$ cat src/rtl/fpu_ctrl_pkg.sv
// fpu_ctrl_pkg
//   Shared definitions for the FPU issue control slice: the issue FSM state
//   type, the FPU op-code map (every FPU op has bit 4 set), and the largest
//   multicycle latency the issue logic will honour.
package fpu_ctrl_pkg;

  typedef enum logic {
    S_IDLE = 1'b0,
    S_BUSY = 1'b1
  } fpu_state_e;

  localparam logic [4:0] FADD   = 5'b10000;
  localparam logic [4:0] FSUB   = 5'b10001;
  localparam logic [4:0] FMUL   = 5'b10010;
  localparam logic [4:0] FDIV   = 5'b10011;
  localparam logic [4:0] FSQRT  = 5'b10100;
  localparam logic [4:0] FMIN   = 5'b10101;
  localparam logic [4:0] FMAX   = 5'b10110;
  localparam logic [4:0] FCVTSW = 5'b10111;
  localparam logic [4:0] FSGNJ  = 5'b11000;
  localparam logic [4:0] FSGNJN = 5'b11001;
  localparam logic [4:0] FSGNJX = 5'b11010;
  localparam logic [4:0] FEQ    = 5'b11011;
  localparam logic [4:0] FLT    = 5'b11100;
  localparam logic [4:0] FCVTWS = 5'b11101;

  localparam int MAX_LAT = 7;

  // Bit 4 of the decoded control code marks the op as belonging to the FPU.
  function automatic logic is_fpu_op(input logic [4:0] cont);
    return cont[4];
  endfunction

endpackage

$ cat src/rtl/fpu_lat_counter.sv
// fpu_lat_counter
//   Down-counter tracking the remaining cycles of a multicycle FPU op.
//   Ports:
//     clk, rstn  : clock, asynchronous active-low reset
//     load       : load load_val (takes priority over clear)
//     load_val   : starting count, already saturated by the caller
//     clear      : abandon the current count
//     tc         : count equals 1 (final busy cycle)
//     gt1        : count is above 1 (more busy cycles follow this one)
module fpu_lat_counter
  import fpu_ctrl_pkg::*;
#(
  parameter int LAT_W = 4
) (
  input  logic             clk,
  input  logic             rstn,
  input  logic             load,
  input  logic [LAT_W-1:0] load_val,
  input  logic             clear,
  output logic             tc,
  output logic             gt1
);

  logic [LAT_W-1:0] cnt_q, cnt_d;

  // The count parks at zero once exhausted so an idle counter never wraps.
  always_comb begin
    cnt_d = cnt_q;
    if (load) begin
      cnt_d = load_val;
    end else if (clear) begin
      cnt_d = '0;
    end else if (cnt_q != '0) begin
      cnt_d = cnt_q - LAT_W'(1);
    end
  end

  always_ff @(posedge clk or negedge rstn) begin
    if (!rstn) begin
      cnt_q <= '0;
    end else begin
      cnt_q <= cnt_d;
    end
  end

  assign tc  = (cnt_q == LAT_W'(1));
  assign gt1 = (cnt_q > LAT_W'(1));

endmodule

$ cat src/rtl/fpu_issue_ctrl.sv
// fpu_issue_ctrl
//   Issues EX-stage FPU ops to the FPU datapath, stalls the front of the
//   pipeline for multicycle ops and produces a one-cycle writeback strobe.
//   Ports:
//     clk, rstn                : clock, asynchronous active-low reset
//     issue_valid/cont/lat     : EX instruction valid, control code, stall count
//     issue_x1/x2              : EX operands
//     issue_rd/issue_rd_float  : destination index and register file select
//     flush                    : kill the in-flight FPU op
//     fpu_y                    : FPU datapath result
//     fpu_x1/x2/cont           : operands and op select driven to the FPU
//     stall                    : freeze IF/ID/EX
//     busy                     : multicycle op in flight
//     wb_valid/rd/float/data   : writeback strobe and payload
module fpu_issue_ctrl
  import fpu_ctrl_pkg::*;
#(
  parameter int LAT_W = 4
) (
  input  logic             clk,
  input  logic             rstn,
  input  logic             issue_valid,
  input  logic [4:0]       issue_cont,
  input  logic [LAT_W-1:0] issue_lat,
  input  logic [31:0]      issue_x1,
  input  logic [31:0]      issue_x2,
  input  logic [4:0]       issue_rd,
  input  logic             issue_rd_float,
  input  logic             flush,
  input  logic [31:0]      fpu_y,
  output logic [31:0]      fpu_x1,
  output logic [31:0]      fpu_x2,
  output logic [4:0]       fpu_cont,
  output logic             stall,
  output logic             busy,
  output logic             wb_valid,
  output logic [4:0]       wb_rd,
  output logic             wb_float,
  output logic [31:0]      wb_data
);

  localparam logic [LAT_W-1:0] LAT_CAP = LAT_W'(MAX_LAT);

  fpu_state_e state_q, state_d;

  logic [31:0]      x1_q, x1_d, x2_q, x2_d;
  logic [4:0]       cont_q, cont_d;
  logic [4:0]       rd_q, rd_d;
  logic             rd_float_q, rd_float_d;
  logic             wb_valid_q, wb_valid_d;
  logic [4:0]       wb_rd_q, wb_rd_d;
  logic             wb_float_q, wb_float_d;
  logic [31:0]      wb_data_q, wb_data_d;

  logic [LAT_W-1:0] lat_sat;
  logic             lat_zero;
  logic             accept;
  logic             in_busy;
  logic             busy_done;
  logic             cnt_tc;
  logic             cnt_gt1;
  logic             cnt_load;
  logic             cnt_clear;

  // Accept is gated by rstn so that a valid FPU op presented while reset is
  // held cannot raise stall combinationally.
  always_comb begin
    lat_sat   = (issue_lat > LAT_CAP) ? LAT_CAP : issue_lat;
    lat_zero  = (lat_sat == '0);
    in_busy   = (state_q == S_BUSY);
    accept    = rstn && !in_busy && issue_valid && is_fpu_op(issue_cont) && !flush;
    busy_done = in_busy && cnt_tc && !flush;
    cnt_load  = accept && !lat_zero;
    cnt_clear = in_busy && flush;
  end

  // Next state, operand holding and writeback capture. A zero-latency op
  // writes back straight from the accept edge; a multicycle op writes back
  // from its final busy cycle unless flushed.
  always_comb begin
    state_d    = state_q;
    x1_d       = x1_q;
    x2_d       = x2_q;
    cont_d     = cont_q;
    rd_d       = rd_q;
    rd_float_d = rd_float_q;
    wb_valid_d = 1'b0;
    wb_rd_d    = wb_rd_q;
    wb_float_d = wb_float_q;
    wb_data_d  = wb_data_q;

    case (state_q)
      S_IDLE: begin
        if (accept && !lat_zero) begin
          state_d = S_BUSY;
        end
      end
      S_BUSY: begin
        if (flush || cnt_tc) begin
          state_d = S_IDLE;
        end
      end
      default: state_d = S_IDLE;
    endcase

    if (accept) begin
      x1_d       = issue_x1;
      x2_d       = issue_x2;
      cont_d     = issue_cont;
      rd_d       = issue_rd;
      rd_float_d = issue_rd_float;
    end

    if (accept && lat_zero) begin
      wb_valid_d = 1'b1;
      wb_rd_d    = issue_rd;
      wb_float_d = issue_rd_float;
      wb_data_d  = fpu_y;
    end else if (busy_done) begin
      wb_valid_d = 1'b1;
      wb_rd_d    = rd_q;
      wb_float_d = rd_float_q;
      wb_data_d  = fpu_y;
    end
  end

  always_ff @(posedge clk or negedge rstn) begin
    if (!rstn) begin
      state_q    <= S_IDLE;
      x1_q       <= '0;
      x2_q       <= '0;
      cont_q     <= '0;
      rd_q       <= '0;
      rd_float_q <= 1'b0;
      wb_valid_q <= 1'b0;
      wb_rd_q    <= '0;
      wb_float_q <= 1'b0;
      wb_data_q  <= '0;
    end else begin
      state_q    <= state_d;
      x1_q       <= x1_d;
      x2_q       <= x2_d;
      cont_q     <= cont_d;
      rd_q       <= rd_d;
      rd_float_q <= rd_float_d;
      wb_valid_q <= wb_valid_d;
      wb_rd_q    <= wb_rd_d;
      wb_float_q <= wb_float_d;
      wb_data_q  <= wb_data_d;
    end
  end

  fpu_lat_counter #(
    .LAT_W(LAT_W)
  ) u_lat_counter (
    .clk     (clk),
    .rstn    (rstn),
    .load    (cnt_load),
    .load_val(lat_sat),
    .clear   (cnt_clear),
    .tc      (cnt_tc),
    .gt1     (cnt_gt1)
  );

  // The final busy cycle is left unstalled so the frozen instruction moves
  // on exactly once; a flush releases the pipeline in the same cycle.
  assign stall    = (accept && !lat_zero) || (in_busy && cnt_gt1 && !flush);
  assign busy     = in_busy;
  assign fpu_x1   = in_busy ? x1_q   : issue_x1;
  assign fpu_x2   = in_busy ? x2_q   : issue_x2;
  assign fpu_cont = in_busy ? cont_q : issue_cont;
  assign wb_valid = wb_valid_q;
  assign wb_rd    = wb_rd_q;
  assign wb_float = wb_float_q;
  assign wb_data  = wb_data_q;

endmodule

$ cat config.mk
export PLATFORM = ihp-sg13g2
export DESIGN_NAME = fpu_issue_ctrl
export DESIGN_NICKNAME = d
export VERILOG_FILES = /design/src/rtl/fpu_ctrl_pkg.sv /design/src/rtl/fpu_lat_counter.sv /design/src/rtl/fpu_issue_ctrl.sv
export SDC_FILE = /design/constraint.sdc
export NUM_CORES = 1
export LEC_CHECK = 0
export ABC_AREA = 0
export BUFFER_PORTS_ARGS = -buffer_cell sg13g2_buf_2
export CAP_MARGIN = 0
export CORE_MARGIN = 24
export CORE_UTILIZATION = 45
export CTS_CLUSTER_DIAMETER = 120
export DETAILED_ROUTE_END_ITERATION = 8
export PLACE_DENSITY = 0.77
export SYNTH_ARGS = -nofsm -noshare
export SYNTH_HDL_FRONTEND = slang
export SYNTH_SLANG_ARGS = --single-unit
$ cat constraint.sdc
create_clock -name clk -period 1.4 [get_ports clk]
set_input_delay 0.07 -clock clk [delete_from_list [all_inputs] [get_ports clk]]
set_output_delay 0.07 -clock clk [all_outputs]
set_load 0.02 [all_outputs]
$ cat ihp-sg13g2_excerpts/config.mk
# From ihp-sg13g2/config.mk (excerpt)
# The design's config.mk overrides what is set with ?=.
export DONT_USE_CELLS += \
sg13g2_lgcp_1 \
sg13g2_sighold \
sg13g2_slgcp_1 \
sg13g2_dfrbp_2
export MIN_ROUTING_LAYER    ?= Metal2
export MAX_ROUTING_LAYER    ?= Metal5
$ cat ihp-sg13g2_excerpts/tech.lef
# From ihp-sg13g2/lef/sg13g2_tech.lef (excerpt)
LAYER Metal1
  TYPE ROUTING ;
  DIRECTION HORIZONTAL ;
  PITCH 0.42 ;
  WIDTH 0.16 ;
END Metal1
LAYER Metal2
  TYPE ROUTING ;
  DIRECTION VERTICAL ;
  PITCH 0.48 ;
  WIDTH 0.20 ;
END Metal2
LAYER Metal3
  TYPE ROUTING ;
  DIRECTION HORIZONTAL ;
  PITCH 0.42 ;
  WIDTH 0.20 ;
END Metal3
LAYER Metal4
  TYPE ROUTING ;
  DIRECTION VERTICAL ;
  PITCH 0.48 ;
  WIDTH 0.20 ;
END Metal4
LAYER Metal5
  TYPE ROUTING ;
  DIRECTION HORIZONTAL ;
  PITCH 0.42 ;
  WIDTH 0.20 ;
END Metal5
# From ihp-sg13g2/lef/sg13g2_stdcell.lef (excerpt)
SITE CoreSite
  CLASS CORE ;
  SIZE 0.48 BY 3.78 ;
END CoreSite
$ cat ihp-sg13g2_excerpts/setRC.tcl
# From ihp-sg13g2/setRC.tcl (excerpt)
# kohm/um and pF/um, for estimates until the routed wires are extracted.
set_layer_rc -layer Metal2 -resistance 2.53519E-03 -capacitance 1.69121E-04
set_layer_rc -layer Metal3 -resistance 1.54329E-03 -capacitance 1.82832E-04
set_layer_rc -layer Metal4 -resistance 6.31424E-04 -capacitance 1.66454E-04
set_layer_rc -layer Metal5 -resistance 6.84051E-04 -capacitance 8.57431E-05
set_wire_rc -signal -resistance 2.07259E-03 -capacitance 1.73072E-04
set_wire_rc -clock -resistance 2.48603E-03 -capacitance 1.44812E-04
$ cat ihp-sg13g2_excerpts/cells.lib
/* Parts of the Liberty data used for synthesis and timing (excerpt, values as in the source).
   Cells: for some kinds of gate, the type with the most instances after synthesis (run 1). Some
   cells of the worst setup path after synthesis (run 1) are included. Some of that path's arcs have
   their delay table, in full. The other tables are samples, cut to their first index points. Other
   cells, attributes and tables are omitted. */
/* ihp-sg13g2/lib/sg13g2_stdcell_typ_1p20V_25C.lib */
library (sg13g2_stdcell_typ_1p20V_25C) {
  delay_model : table_lookup;
  capacitive_load_unit (1,pf);
  leakage_power_unit : "1pW";
  time_unit : "1ns";
  voltage_unit : "1V";
  nom_temperature : 25;
  nom_voltage : 1.2;
  operating_conditions (sg13g2_stdcell_typ_1p20V_25C) {
    process : 1;
    temperature : 25;
    voltage : 1.2;
  }
  power_lut_template (POWER_7x7ds1) {
    variable_1 : input_transition_time;
    variable_2 : total_output_net_capacitance;
  }
  lu_table_template (TIMING_DELAY_7x7ds1) {
    variable_1 : input_net_transition;
    variable_2 : total_output_net_capacitance;
  }
  power_lut_template (passive_POWER_7x1ds1) {
    variable_1 : input_transition_time;
  }
  cell (sg13g2_and4_1) {
    area : 14.5152;
    pin (X) {
      direction : "output";
      function : "(A*B*C*D)";
      timing () {
        related_pin : "D";
        timing_sense : positive_unate;
        timing_type : combinational;
        cell_rise (TIMING_DELAY_7x7ds1) {
          index_1 ("0.0186, 0.0966, 0.174, 0.3294, 0.6408, 1.263, 2.5074");
          index_2 ("0.001, 0.0234, 0.039, 0.0648, 0.108, 0.18, 0.3");
          values ( \
            "0.139669, 0.222515, 0.268042, 0.340424, 0.460277, 0.659686, 0.992166", \
            "0.167619, 0.250848, 0.296248, 0.368772, 0.488779, 0.688332, 1.02136", \
            "0.188147, 0.272422, 0.317811, 0.390374, 0.51056, 0.710065, 1.04319", \
            "0.219707, 0.306693, 0.352879, 0.425586, 0.545731, 0.74549, 1.07782", \
            "0.266848, 0.358678, 0.406037, 0.478739, 0.599117, 0.799065, 1.13135", \
            "0.328531, 0.433812, 0.482444, 0.556144, 0.67682, 0.876498, 1.209", \
            "0.406744, 0.535035, 0.590055, 0.667628, 0.790693, 0.991839, 1.32368" \
          );
        }
      }
    }
    pin (A) {
      direction : "input";
      capacitance : 0.00236977;
    }
    pin (B) {
      direction : "input";
      capacitance : 0.00249579;
    }
    pin (C) {
      direction : "input";
      capacitance : 0.00249119;
    }
    pin (D) {
      direction : "input";
      capacitance : 0.00249915;
    }
  }
  cell (sg13g2_buf_1) {
    area : 7.2576;
    cell_leakage_power : 110.317;
    pin (X) {
      direction : "output";
      function : "A";
    }
    pin (A) {
      direction : "input";
      capacitance : 0.00226339;
    }
  }
  cell (sg13g2_buf_16) {
    area : 45.36;
    pin (X) {
      direction : "output";
      function : "A";
      timing () {
        related_pin : "A";
        timing_sense : positive_unate;
        timing_type : combinational;
        cell_fall (TIMING_DELAY_7x7ds1) {
          index_1 ("0.0186, 0.0966, 0.174, 0.3294, 0.6408, 1.263, 2.5074");
          index_2 ("0.001, 0.3744, 0.624, 1.0368, 1.728, 2.88, 4.8");
          values ( \
            "0.0631229, 0.12956, 0.165312, 0.223308, 0.320019, 0.480939, 0.749005", \
            "0.100157, 0.167888, 0.203552, 0.261638, 0.358405, 0.519348, 0.78702", \
            "0.124746, 0.194519, 0.230303, 0.288416, 0.385101, 0.546034, 0.813954", \
            "0.160312, 0.234926, 0.270804, 0.328902, 0.425571, 0.586231, 0.854067", \
            "0.208986, 0.292811, 0.329244, 0.386726, 0.482565, 0.643289, 0.910704", \
            "0.26891, 0.367907, 0.406347, 0.464199, 0.560185, 0.719694, 0.985989", \
            "0.346639, 0.465055, 0.50836, 0.569306, 0.66554, 0.826143, 1.0922" \
          );
        }
      }
    }
    pin (A) {
      direction : "input";
      capacitance : 0.0170499;
    }
  }
  cell (sg13g2_dfrbpq_1) {
    area : 48.9888;
    cell_leakage_power : 510.516;
    pin (Q) {
      direction : "output";
      function : "IQ";
    }
    pin (CLK) {
      direction : "input";
      capacitance : 0.00276968;
      internal_power () {
        rise_power (passive_POWER_7x1ds1) {
          index_1 ("0.0186, 0.0966, 0.174");
          values ( \
            "0.0110468, 0.0106605, 0.0106869" \
          );
        }
      }
    }
    pin (D) {
      direction : "input";
      capacitance : 0.00141962;
    }
    pin (RESET_B) {
      direction : "input";
      capacitance : 0.00508666;
    }
    ff (IQ,IQN) {
      clear : "RESET_B'";
      clocked_on : "CLK";
      next_state : "D";
    }
  }
  cell (sg13g2_mux2_1) {
    area : 18.144;
    cell_leakage_power : 246.339;
    pin (X) {
      direction : "output";
      function : "(!S*A0)+(S*A1)";
      internal_power () {
        related_pin : "S";
        rise_power (POWER_7x7ds1) {
          index_1 ("0.0186, 0.0966, 0.174");
          index_2 ("0.001, 0.0234");
          values ( \
            "0.00907677, 0.00945737", \
            "0.00898543, 0.00934673", \
            "0.00895423, 0.00924473" \
          );
        }
      }
    }
    pin (A0) {
      direction : "input";
      capacitance : 0.00278055;
    }
    pin (A1) {
      direction : "input";
      capacitance : 0.00288461;
    }
    pin (S) {
      direction : "input";
      capacitance : 0.00505031;
    }
  }
  cell (sg13g2_nor3_2) {
    area : 16.3296;
    pin (Y) {
      direction : "output";
      function : "!(A+B+C)";
      timing () {
        related_pin : "A";
        timing_sense : negative_unate;
        timing_type : combinational;
        cell_rise (TIMING_DELAY_7x7ds1) {
          index_1 ("0.0186, 0.0966, 0.174, 0.3294, 0.6408, 1.263, 2.5074");
          index_2 ("0.001, 0.0468, 0.078, 0.1296, 0.216, 0.36, 0.6");
          values ( \
            "0.0698204, 0.274513, 0.411829, 0.638429, 1.01783, 1.65016, 2.70379", \
            "0.0948904, 0.301871, 0.439684, 0.66699, 1.04692, 1.67923, 2.73304", \
            "0.109775, 0.323608, 0.461461, 0.688967, 1.06903, 1.70201, 2.75691", \
            "0.128533, 0.362803, 0.502901, 0.731004, 1.11134, 1.74478, 2.79978", \
            "0.149125, 0.428172, 0.57874, 0.814054, 1.19694, 1.83053, 2.88534", \
            "0.168562, 0.527175, 0.698296, 0.957682, 1.35908, 2.00138, 3.05584", \
            "0.199321, 0.666973, 0.881741, 1.18385, 1.63132, 2.31513, 3.39595" \
          );
        }
      }
    }
    pin (A) {
      direction : "input";
      capacitance : 0.00575969;
    }
    pin (B) {
      direction : "input";
      capacitance : 0.0057518;
    }
    pin (C) {
      direction : "input";
      capacitance : 0.00557185;
    }
  }
}
# The excerpt's cells in the synthesized netlist (run 1)
# lib_cell n area_um2
set synth_cells_by_type {}
lappend synth_cells_by_type {mux2_1 178 3229.6}
lappend synth_cells_by_type {dfrbpq_1 119 5829.7}
lappend synth_cells_by_type {buf_1 17 123.4}
lappend synth_cells_by_type {buf_16 3 136.1}
lappend synth_cells_by_type {nor3_2 1 16.3}
lappend synth_cells_by_type {and4_1 1 14.5}
lappend synth_cells_by_type {{types not in the excerpt (20)} 47 567.9}
lappend synth_cells_by_type {{all cells} 366 9917.5}

# Cell delays on the worst setup path before layout (run 1)
# Ideal clock, no wire load.
dict set report synth_launch {
  path_type {reg2reg}
  launch_clock_arrival_ns 0.0000
}
# lib_cell pins edge_in_out in_slew_ns load_pF cell_delay_ns out_arrival_ns
set synth_path_arcs {}
lappend synth_path_arcs {dfrbpq_1 {CLK -> Q} {rise -> fall} 0.0000 0.0137 0.1764 0.1764}
lappend synth_path_arcs {nor3_2 {A -> Y} {fall -> rise} 0.0509 0.0147 0.1418 0.3182}
lappend synth_path_arcs {and4_1 {D -> X} {rise -> rise} 0.1291 0.0023 0.1811 0.4993}
lappend synth_path_arcs {buf_1 {A -> X} {rise -> rise} 0.0368 0.0363 0.1594 0.6587}
lappend synth_path_arcs {nor2_2 {A -> Y} {rise -> fall} 0.1559 0.0084 0.0775 0.7362}
lappend synth_path_arcs {buf_8 {A -> X} {fall -> fall} 0.0741 0.0653 0.1124 0.8486}
lappend synth_path_arcs {buf_16 {A -> X} {fall -> fall} 0.0412 0.0500 0.0826 0.9312}
lappend synth_path_arcs {mux2_1 {S -> X} {fall -> rise} 0.0260 0.0014 0.1200 1.0512}
dict set report synth_path_end {
  arrival_ns 1.0512
  t_required_ns 1.2812
  slack_ns 0.2300
}

==> metrics.md, run 1 <==
| Metric | Value |
|---|---|
| Clock Latency Late Sink | `0.36 ns` |
| Vias in the first global route | `4929` |
| Crit-path most repeated cell | `buf_4` |
| Final instance area | `15600 um^2` |
| Initial antenna violation count | `0` |
| I/O pin cnt | `225` |
| IR drop worst, VDD | `12600 uV` |
| Drt wl/cell | `33.8 um` |
| H-tree Lvls | `5` |
| Mean post-synth cell area | `27.1 um^2` |
| Pwr dens | `851 nW/um^2` |
| Routed vias/inst | `5.74` |
| Port-buffer cells | `224` |
| Switching pwr | `2.67 mW` |
| ANT cells | `0` |
| Combinational power share | `0.170` |
| Hold Crit Start | `issue_lat[3]` |
| Via count | `4522` |
| Cell variety after synth | `26` |
| Synth Cell Area | `9920 um^2` |
| Critical Path Start Type | `flop` |
| Seq/Total Area, Yosys | `0.588` |
| Status | `finished, violations left` |
| DRC | `0` |
| # rows | `38` |
| Switching Fraction | `0.202` |
| Synth Instances | `366` |
| Leak | `537 nW` |
| Most used flip-flop cell after synthesis | `dfrbpq_1` |
| Most frequent cells in the layout | `229 x buf_2, 178 x mux2_1, 118 x dfrbpq_1` |
| GR Util All Layers | `0.0909` |
| Setup WS post-layout | `0.0651 ns` |
| Syn nets | `481` |
| Peak Freq | `749 MHz` |
| CTS tree | `done` |
| Pin count of the biggest net entering global routing | `17` |
| Tapcell Cnt | `0` |
| Worst r2r src | `u_lat_counter.cnt_q[2]` |
| Final Slew Violations | `0` |
| DPL Wire Length | `18700 um` |
| Clock transition at the registers of the reported paths | `0.02 ns` |
| Initial DRC count | `293` |
| Die H | `196 um` |
| Final Hold Fails | `0` |
| Int Pwr | `10.6 mW` |
| Maximum fanout along the worst path | `8` |
| Worst setup EP type | `primary output` |
| Commonest non-fill, non-tap cell in the layout | `buf_2` |
| First-pass GRT wire length | `39000 um` |
| GRT overflow | `0` |
| Period utilization | `0.954` |
| Critical path class | `flop to primary output` |
| Cts bufs inserted | `49` |
| Final Critical Period | `1.33 ns` |
| Pins over their fanout limit | `1` |
| Placed Area | `12100 um^2` |
| Failing checks | `max-fanout violations` |
| Fin nets | `896` |
| Layout Skew | `0.0106 ns` |
| Yosys warning count | `1` |
| Largest stage delay, worst path | `0.22 ns` |
| Share of cells above drive strength 1 | `0.386` |
| Hold Crit Class | `input pin to flop` |
| Clock power share | `0.358` |
| RSZ-0062 raised after global routing | `yes` |
| Worst slew margin | `0.877` |
| Placed insts | `618` |
| Post-CTS Repair Setup Buffers | `0` |
| DIE AREA | `38600 um^2` |
| Layout area overhead | `56.9%` |
| Core Area | `21300 um^2` |
| Final core occ | `0.730` |
| Place WS | `0.175 ns` |
| Worst Path Required | `1.33 ns` |
| Clock buffer depth | `3` |
| DRT Pass-1 Iters | `4` |
| Final WL | `26600 um` |
| Critical path's slowest cell | `dfrbpq_2` |
| Synth Register Bits | `119` |
| Initial Utilization | `0.466` |
| CTS sink cnt | `119` |
| Root buffer cell | `buf_8` |
| Final setup viols | `0` |
| Sequence of cells on the critical path | `buf_8 -> buf_4 -> buf_4 -> mux2_1 -> buf_2` |
| Sequential fraction of design power | `0.472` |
| Routed Antenna Nets | `0` |
| Crit path arrival time | `1.26 ns` |
| GP Congestion | `0.579` |
| Non-Filler Instances | `788` |
| Least-Margin Pin Slew | `0.309 ns` |
| Max Cap Viol | `0` |
| Die width | `196 um` |
| Crit path from | `busy` |
| Setup TNS | `0 ns` |
-- stage by stage --
stage	total power [mW]	hold slack, ns
2_1_floorplan	7.40	0.167
3_3_place_gp	8.20	0.262
3_5_place_dp	8.27	0.263
4_1_cts	13.2	0.00337
5_1_grt	13.7	0.0152
6_report	13.2	0.0276
-- sequential cells by signal, indices dropped and copies added (netlist names) --
signal               count
rd_q                     5
x2_q                    32
x1_q                    32
busy                     1
u_lat_counter.cnt_q      4
rd_float_q               1
cont_q                   5
wb_valid                 1
wb_float                 1
wb_data                 32
wb_rd                    5
-- worst paths after layout --
check	end	slack, ns	cells after the start
max in group asynchronous	wb_data[30]	0.70	4
worst min register to register	u_lat_counter.cnt_q[3]	0.29	1
worst max register to register	wb_rd[0]	0.16	5
worst min-delay path	u_lat_counter.cnt_q[1]	0.03	4
worst max-delay path	fpu_x1[6]	0.07	5
min in group asynchronous	x2_q[22]	0.12	2
-- area by class of cell --
cell class              instances  area, um^2
flip-flops and latches        119        5830
fillers                       816        5750
repair buffers                388        4400
multi-input cells             220        3760
clock buffers                  49        1500
clock inverters                 9        49.0
inverters                       3        16.3
-- kinds of logic after synthesis --
family,count (synthesis),synth area share
multiplexers,187,0.344
XOR/XNOR,2,0.00293
AO/OA/AOI/OAI,6,0.00714
buffers and inverters,27,0.0329
flip-flops,119,0.588
AND/OR/NAND/NOR,25,0.0254
-- timing repair --
action                                  in CTS  in global routing
hold buffers                               112                  0
endpoints found under the setup margin      52                 59
hold endpoints to repair                   116                  0
cloned                                       0                  0
gates resized for setup                     16                  4
-- critical path, delay by kind of cell, from the launching register on --
kind	cells	cell delay, ns
muxes	1	0.18
DFF	1	0.22
buffers and inverters	4	0.50
-- layer usage --
metal	global-route usage	wire, um	part of all wire	vias up
Metal1	-	-	-	2266
Metal2	0.256	16200	0.61	2180
Metal3	0.121	9820	0.37	76
Metal4	0.00159	630	0.024	0
Metal5	0	0	0	-
-- cells in the mapped netlist, types with 2 or more instances --
library cell / count / area [um^2]
a21o_1: 3 / 38.1
a21oi_1: 2 / 18.1
buf_1: 17 / 123
buf_16: 3 / 136
buf_2: 3 / 27.2
dfrbpq_1: 119 / 5830
inv_1: 3 / 16.3
mux2_1: 178 / 3230
mux2_2: 9 / 180
nand2_1: 2 / 14.5
nand2b_1: 2 / 18.1
nor2_1: 6 / 43.5
nor2b_1: 3 / 27.2
nor4_1: 2 / 21.8
or2_1: 3 / 27.2
-- power groups by stage --
stage / clock, mW / sequential (mW) / combinational [mW]
2_1_floorplan: 0 / 6.37 / 1.03
3_3_place_gp: 0 / 6.23 / 1.97
3_5_place_dp: 0 / 6.26 / 2.01
4_1_cts: 4.76 / 6.24 / 2.23
5_1_grt: 4.98 / 6.32 / 2.40
6_report: 4.74 / 6.25 / 2.25
Note: power is estimated with default switching activity, not from simulation.
==> run 2: changes to the inputs <==
==> constraint.sdc (replaced) <==
create_clock -name clk -period 1.55 [get_ports clk]
set_input_delay 0.0775 -clock clk [delete_from_list [all_inputs] [get_ports clk]]
set_output_delay 0.0775 -clock clk [all_outputs]
set_load 0.02 [all_outputs]
==> run 2 against run 1 <==
  * The flow still finishes with violations (max-fanout violations)
  * Sequential cell count stayed put
  * Largest power group unchanged
  * Die area stayed put
  * Clock-buffer cell count unchanged
  * Non-clock buffer count is 5 lower
  * Global-route usage fell by 0.25 points
  * Core utilization is 0.84 points lower
  * Via count fell by 1.9%
  * Clock power shrank 11%
  * Total power is 10% lower
  * Worst hold slack worse by 0.014 ns
  * Cell count down 0.63%
  * Critical endpoint unchanged
==> metrics.md, run 2 (synthesized netlist as in run 1, its figures left out) <==
| Metric | Value |
|---|---|
| Clock Latency Late Sink | `0.36 ns (about the same)` |
| Root buffer cell | `buf_8 (unchanged)` |
| Hold_ws | `0.0136 ns (was 0.0276 ns)` |
| Layout Skew | `0.0119 ns (was 0.0106 ns)` |
| Pwr dens | `773 nW/um^2 (was 851 nW/um^2)` |
| Least-Margin Pin Slew | `0.338 ns (was 0.309 ns)` |
| Status | `finished, violations left (unchanged)` |
| GP Congestion | `0.566 (was 0.579)` |
| Setup TNS | `0 ns (unchanged)` |
| Final Critical Period | `1.46 ns` |
| Non-Filler Instances | `783 (was 788)` |
| Die H | `196 um (unchanged)` |
| Max Cap Viol | `0 (unchanged)` |
| Tapcell Cnt | `0 (unchanged)` |
| DPL Wire Length | `19000 um (was 18700 um)` |
| Largest stage delay, worst path | `0.26 ns (was 0.22 ns)` |
| GRT overflow | `0 (unchanged)` |
| Leak | `543 nW (was 537 nW)` |
| I/O pin cnt | `225 (unchanged)` |
| Crit path arrival time | `1.38 ns (was 1.26 ns)` |
| Crit path from | `busy (unchanged)` |
| Pin count of the biggest net entering global routing | `17 (unchanged)` |
| Vias in the first global route | `4781 (was 4929)` |
| RSZ-0062 raised after global routing | `no (was yes)` |
| GR Util All Layers | `0.0884 (was 0.0909)` |
| Clock buffer depth | `3 (unchanged)` |
| Maximum fanout along the worst path | `8 (unchanged)` |
| DRC | `0 (unchanged)` |
| Final WL | `26000 um (was 26600 um)` |
| Routed vias/inst | `5.67 (was 5.74)` |
| Initial Utilization | `0.466 (unchanged)` |
| CTS tree | `done (unchanged)` |
| Initial antenna violation count | `0 (unchanged)` |
| Sequence of cells on the critical path | `buf_4 -> buf_4 -> buf_4 -> mux2_1 -> buf_2 (was buf_8 -> buf_4 -> buf_4 -> mux2_1 -> buf_2)` |
| Final setup viols | `0 (unchanged)` |
| Placed insts | `616 (was 618)` |
| Final Hold Fails | `0 (unchanged)` |
| Final core occ | `0.722 (was 0.730)` |
| Fin nets | `891 (was 896)` |
| Final Power | `11.9 mW (was 13.2 mW)` |
| Critical path class | `flop to primary output (unchanged)` |
| H-tree Lvls | `5 (unchanged)` |
| IR drop worst, VDD | `7400 uV (was 12600 uV)` |
| Worst slew margin | `0.865 (was 0.877)` |
| Cts bufs inserted | `49 (unchanged)` |
| Period utilization | `0.943` |
| ANT cells | `0 (unchanged)` |
| Drt wl/cell | `33.2 um (was 33.8 um)` |
| Crit-path most repeated cell | `buf_4 (unchanged)` |
| Pins over their fanout limit | `1 (unchanged)` |
| CTS sink cnt | `119 (unchanged)` |
| Die width | `196 um (unchanged)` |
| Hold Crit Start | `issue_lat[3] (unchanged)` |
| Fillers | `836 (was 816)` |
| Layout area overhead | `55.1% (was 56.9%)` |
| Critical Path Start Type | `flop (unchanged)` |
| DRT Pass-1 Iters | `4 (unchanged)` |
| Routed Antenna Nets | `0 (unchanged)` |
| Worst setup EP type | `primary output (unchanged)` |
| Clock transition at the registers of the reported paths | `0.02 ns (about the same)` |
| Share of cells above drive strength 1 | `0.375 (was 0.386)` |
| Most frequent cells in the layout | `228 x buf_2, 178 x mux2_1, 119 x dfrbpq_1 (was 229 x buf_2, 178 x mux2_1, 118 x dfrbpq_1)` |
| Commonest non-fill, non-tap cell in the layout | `buf_2 (unchanged)` |
| Via count | `4437 (was 4522)` |
| First-pass GRT wire length | `38100 um (was 39000 um)` |
| Critical path's slowest cell | `dfrbpq_1 (was dfrbpq_2)` |
| DIE AREA | `38600 um^2 (unchanged)` |
| Worst Path Required | `1.47 ns (was 1.33 ns)` |
| Failing checks | `max-fanout violations (unchanged)` |
| Hold Crit Class | `input pin to flop (unchanged)` |
| Core Area | `21300 um^2 (unchanged)` |
| Final Slew Violations | `0 (unchanged)` |
| Initial DRC count | `295 (was 293)` |
| Worst r2r src | `busy (was u_lat_counter.cnt_q[2])` |
| Port-buffer cells | `224 (unchanged)` |
| # rows | `38 (unchanged)` |
| Peak Freq | `684 MHz` |
run 2: changes by cell type in the layout (fill, tap and decap cells not counted):
cell,delta
buf_2,-1
dlygate4sd3_1,-3
buf_8,-6
dfrbpq_2,-1
buf_1,+7
buf_4,-2
dfrbpq_1,+1
run 2: area by class of cell:
cell class / instances / area (um^2) / area share
sequential: 119 / 5830 / 0.379
timing repair buffer: 383 / 4220 / 0.274
multi-input combinational: 220 / 3760 / 0.245
clock buffer: 49 / 1500 / 0.0978
clock inverter: 9 / 49.0 / 0.00319
inverter: 3 / 16.3 / 0.00106
run 2: per-stage QoR:
stage / instance area, um^2 / setup WS, ns
5_1_grt: 15400 / 0.00627
4_1_cts: 15400 / 0.0385
3_3_place_gp: 12000 / 0.266
3_5_place_dp: 12000 / 0.236
6_report: 15400 / 0.0886
2_1_floorplan: 9920 / 0.380
run 2: what timing repair did:
action                                 CTS  global route
endpoints found under the hold margin  117             0
setup endpoints to repair               24            24
setup buffers                            0             0
hold buffers                           109             0
gates resized for setup                  4             5
run 2: where the power goes:
group,total [mW],switching (mW),internal (mW)
clock,4.24,1.17,3.07
combinational,2.01,0.870,1.14
sequential,5.64,0.317,5.32
total,11.9,2.36,9.52
run 2: final timing paths:
check / slack, ns / cells after the start / endpoint
min in group asynchronous: 0.35 / 2 / x1_q[9]
hold / removal: 0.01 / 4 / u_lat_counter.cnt_q[2]
max in group asynchronous: 0.27 / 6 / x1_q[30]
setup / recovery: 0.09 / 5 / fpu_x1[6]
hold reg to reg: 0.29 / 1 / u_lat_counter.cnt_q[3]
setup reg to reg: 0.30 / 5 / wb_data[19]
run 2: layer usage:
metal   track usage  wire (um)  vias up
Metal1            -          -     2252
Metal2        0.245      15800     2095
Metal3        0.119       9600       90
Metal4      0.00455        614        0
Metal5            0          0        -
run 2: critical path: cells and delay by family, from the launching register on:
family | cells | cell delay [ns]
buffers and inverters | 4 | 0.57
flip-flops | 1 | 0.26
multiplexers | 1 | 0.20
==> run 3: changes to the inputs <==
--- a/config.mk
+++ b/config.mk
@@ -9,10 +9,10 @@
 export BUFFER_PORTS_ARGS = -buffer_cell sg13g2_buf_2
 export CAP_MARGIN = 0
 export CORE_MARGIN = 24
-export CORE_UTILIZATION = 45
+export CORE_UTILIZATION = 54
 export CTS_CLUSTER_DIAMETER = 120
 export DETAILED_ROUTE_END_ITERATION = 8
-export PLACE_DENSITY = 0.77
+export PLACE_DENSITY = 0.9
 export SYNTH_ARGS = -nofsm -noshare
 export SYNTH_HDL_FRONTEND = slang
 export SYNTH_SLANG_ARGS = --single-unit
==> run 3 against run 2 <==
  * The run still ends with max-fanout violations unresolved
  * Cell count increased by 1.0%
  * Non-clock buffer count increased by 8
  * Sequential share of layout area increased by 1.4 points
  * Register-to-register slack got worse by 0.21 ns
  * Worst hold slack improved by 0.064 ns
  * Highest routed layer unchanged
==> metrics.md, run 3 (synthesized netlist as in run 1, its figures left out) <==
| Metric | Value |
|---|---|
| Routed vias/inst | `6.14 (was 5.67)` |
| Most frequent cells in the layout | `230 x buf_2, 178 x mux2_1, 118 x dfrbpq_1 (was 228 x buf_2, 178 x mux2_1, 119 x dfrbpq_1)` |
| CTS sink cnt | `119 (unchanged)` |
| Pwr dens | `694 nW/um^2 (was 773 nW/um^2)` |
| Tapcell Cnt | `0 (unchanged)` |
| Die H | `184 um (was 196 um)` |
| Core Area | `17900 um^2 (was 21300 um^2)` |
| Worst reg2reg endpoint | `wb_data[19] (unchanged)` |
| Critical path's slowest cell | `dlygate4sd3_1 (was dfrbpq_1)` |
| Hold Crit Class | `input pin to flop (unchanged)` |
| Pins over their fanout limit | `1 (unchanged)` |
| Worst slew margin | `0.894 (was 0.865)` |
| First-pass GRT wire length | `42400 um (was 38100 um)` |
| Pin count of the biggest net entering global routing | `17 (unchanged)` |
| Layout area overhead | `49.7% (was 55.1%)` |
| Final Slew Violations | `0 (unchanged)` |
| Initial antenna violation count | `0 (unchanged)` |
| Failing checks | `max-fanout violations (unchanged)` |
| Fin nets | `899 (was 891)` |
| ANT cells | `0 (unchanged)` |
| Hold Crit Start | `issue_valid (was issue_lat[3])` |
| Status | `finished, violations left (unchanged)` |
| Routed Antenna Nets | `0 (unchanged)` |
| Commonest non-fill, non-tap cell in the layout | `buf_2 (unchanged)` |
| Worst R2R Path Depth | `5 (unchanged)` |
| Initial Utilization | `0.554 (was 0.466)` |
| Cts bufs inserted | `49 (unchanged)` |
| Setup TNS | `0 ns (unchanged)` |
| Clock transition at the registers of the reported paths | `0.04 ns (was 0.02 ns)` |
| Metal2 wire length | `18000 um (was 15800 um)` |
| Largest stage delay, worst path | `0.39 ns (was 0.26 ns)` |
| Maximum fanout along the worst path | `8 (unchanged)` |
| Least-Margin Pin Slew | `0.266 ns (was 0.338 ns)` |
| Via count | `4860 (was 4437)` |
| CTS tree | `done (unchanged)` |
| GP Congestion | `0.569 (was 0.566)` |
| Port-buffer cells | `224 (unchanged)` |
| Clock Latency Late Sink | `0.43 ns (was 0.36 ns)` |
| Final Hold Fails | `0 (unchanged)` |
| Fillers | `559 (was 836)` |
| DRT Pass-1 Iters | `4 (unchanged)` |
| Layout Skew | `0.0107 ns (was 0.0119 ns)` |
| DRC | `0 (unchanged)` |
| Final setup viols | `0 (unchanged)` |
| Crit-path most repeated cell | `dlygate4sd3_1 (was buf_4)` |
| Critical Path Start Type | `input pin (was flop)` |
| Vias in the first global route | `5042 (was 4781)` |
| Share of cells above drive strength 1 | `0.378 (was 0.375)` |
| Crit path arrival time | `1.79 ns (was 1.38 ns)` |
| Peak Freq | `674 MHz (was 684 MHz)` |
| Initial DRC count | `350 (was 295)` |
| Critical path class | `input pin to flop (was flop to primary output)` |
| Metal4 WL | `1630 um (was 614 um)` |
| Worst Path Required | `1.86 ns (was 1.47 ns)` |
| Max Cap Viol | `0 (unchanged)` |
| # rows | `35 (was 38)` |
| GRT overflow | `0 (unchanged)` |
| Worst setup EP type | `flop (was primary output)` |
| R2r setup slk | `0.09 ns (was 0.30 ns)` |
| Sequence of cells on the critical path | `dlygate4sd3_1 -> buf_2 -> nand2b_1 -> nor3_1 -> buf_1 -> nor2b_1 -> a21o_1 -> dlygate4sd3_1 (was buf_4 -> buf_4 -> buf_4 -> mux2_1 -> buf_2)` |
| Die width | `184 um (was 196 um)` |
| DIE AREA | `33700 um^2 (was 38600 um^2)` |
| Drt wl/cell | `37.4 um (was 33.2 um)` |
| Metal3 routed WL | `9950 um (was 9600 um)` |
| I/O pin cnt | `225 (unchanged)` |
| IR drop worst, VDD | `6020 uV (was 7400 uV)` |
| H-tree Lvls | `5 (unchanged)` |
| DPL Wire Length | `19000 um (about the same)` |
| Hold Crit Depth | `4 (unchanged)` |
| Clock buffer depth | `3 (unchanged)` |
| Worst r2r src | `u_lat_counter.cnt_q[1] (was busy)` |
| GR Util All Layers | `0.116 (was 0.0884)` |
| Hold Path End | `busy (was u_lat_counter.cnt_q[2])` |
| Period utilization | `0.957 (was 0.943)` |
| Final Power | `10.3 mW (was 11.9 mW)` |
| RSZ-0062 raised after global routing | `no (unchanged)` |
| Final WL | `29600 um (was 26000 um)` |
| Root buffer cell | `buf_4 (was buf_8)` |
| Leak | `353 nW (was 543 nW)` |
| Final Critical Period | `1.48 ns (was 1.46 ns)` |
## run 3: area by class of cell
type | count | area, um^2 | share of cell area
Multi-Input combinational cell | 220 | 3770 | 0.254
Clock buffer | 49 | 856 | 0.0577
Clock inverter | 9 | 49.0 | 0.00330
Sequential cell | 119 | 5830 | 0.393
Inverter | 3 | 16.3 | 0.00110
Timing Repair Buffer | 391 | 4320 | 0.291
## run 3: per-layer routing
layer,share of wire,GRT usage,vias to the layer above
Metal1,-,-,2255
Metal2,0.61,0.345,2397
Metal3,0.34,0.138,208
Metal4,0.055,0.00587,0
Metal5,0,0,-
## run 3: worst max path at each step
stage	slack [ns]	end	from
detailed placement	0.18	wb_data[15]	u_lat_counter.cnt_q[1]
finish	0.07	u_lat_counter.cnt_q[0]	flush
CTS	0.01	fpu_x1[21]	busy
floorplan	0.38	wb_data[10]	u_lat_counter.cnt_q[2]
global placement	0.24	wb_data[18]	u_lat_counter.cnt_q[2]
global route	0.005	fpu_x1[17]	busy
## run 3: where the power goes
part / internal [mW] / total (mW) / switching, mW
logic: 1.16 / 2.10 / 0.943
clock network: 1.55 / 2.53 / 0.977
registers: 5.31 / 5.67 / 0.363
total: 8.02 / 10.3 / 2.28
## run 3: worst max-delay path, delay by kind of cell
kind                   cells  cell delay, ns
and+or+nand+nor            3            0.54
buffers and inverters      4            1.09
AOI/OAI and AO/OA          1            0.09
## run 3: through the flow
step / hold slack (ns) / std cells / utilization / instance area [um^2] / setup WS (ns)
5_1_grt: 0.0819 / 791 / 0.829 / 14800 / 0.00499
3_5_place_dp: 0.271 / 620 / 0.672 / 12000 / 0.181
2_1_floorplan: 0.175 / 366 / - / 9920 / 0.380
6_report: 0.0777 / 791 / 0.829 / 14800 / 0.0673
4_1_cts: 0.0537 / 791 / 0.827 / 14800 / 0.0121
3_3_place_gp: 0.270 / 620 / 0.672 / 12000 / 0.239
## run 3: repair_timing
action / in CTS / in global routing
gates resized for setup: 9 / 8
setup buffers: 0 / 0
endpoints found under the setup margin: 37 / 43
hold buffers: 113 / 0
hold endpoints to repair: 117 / 0
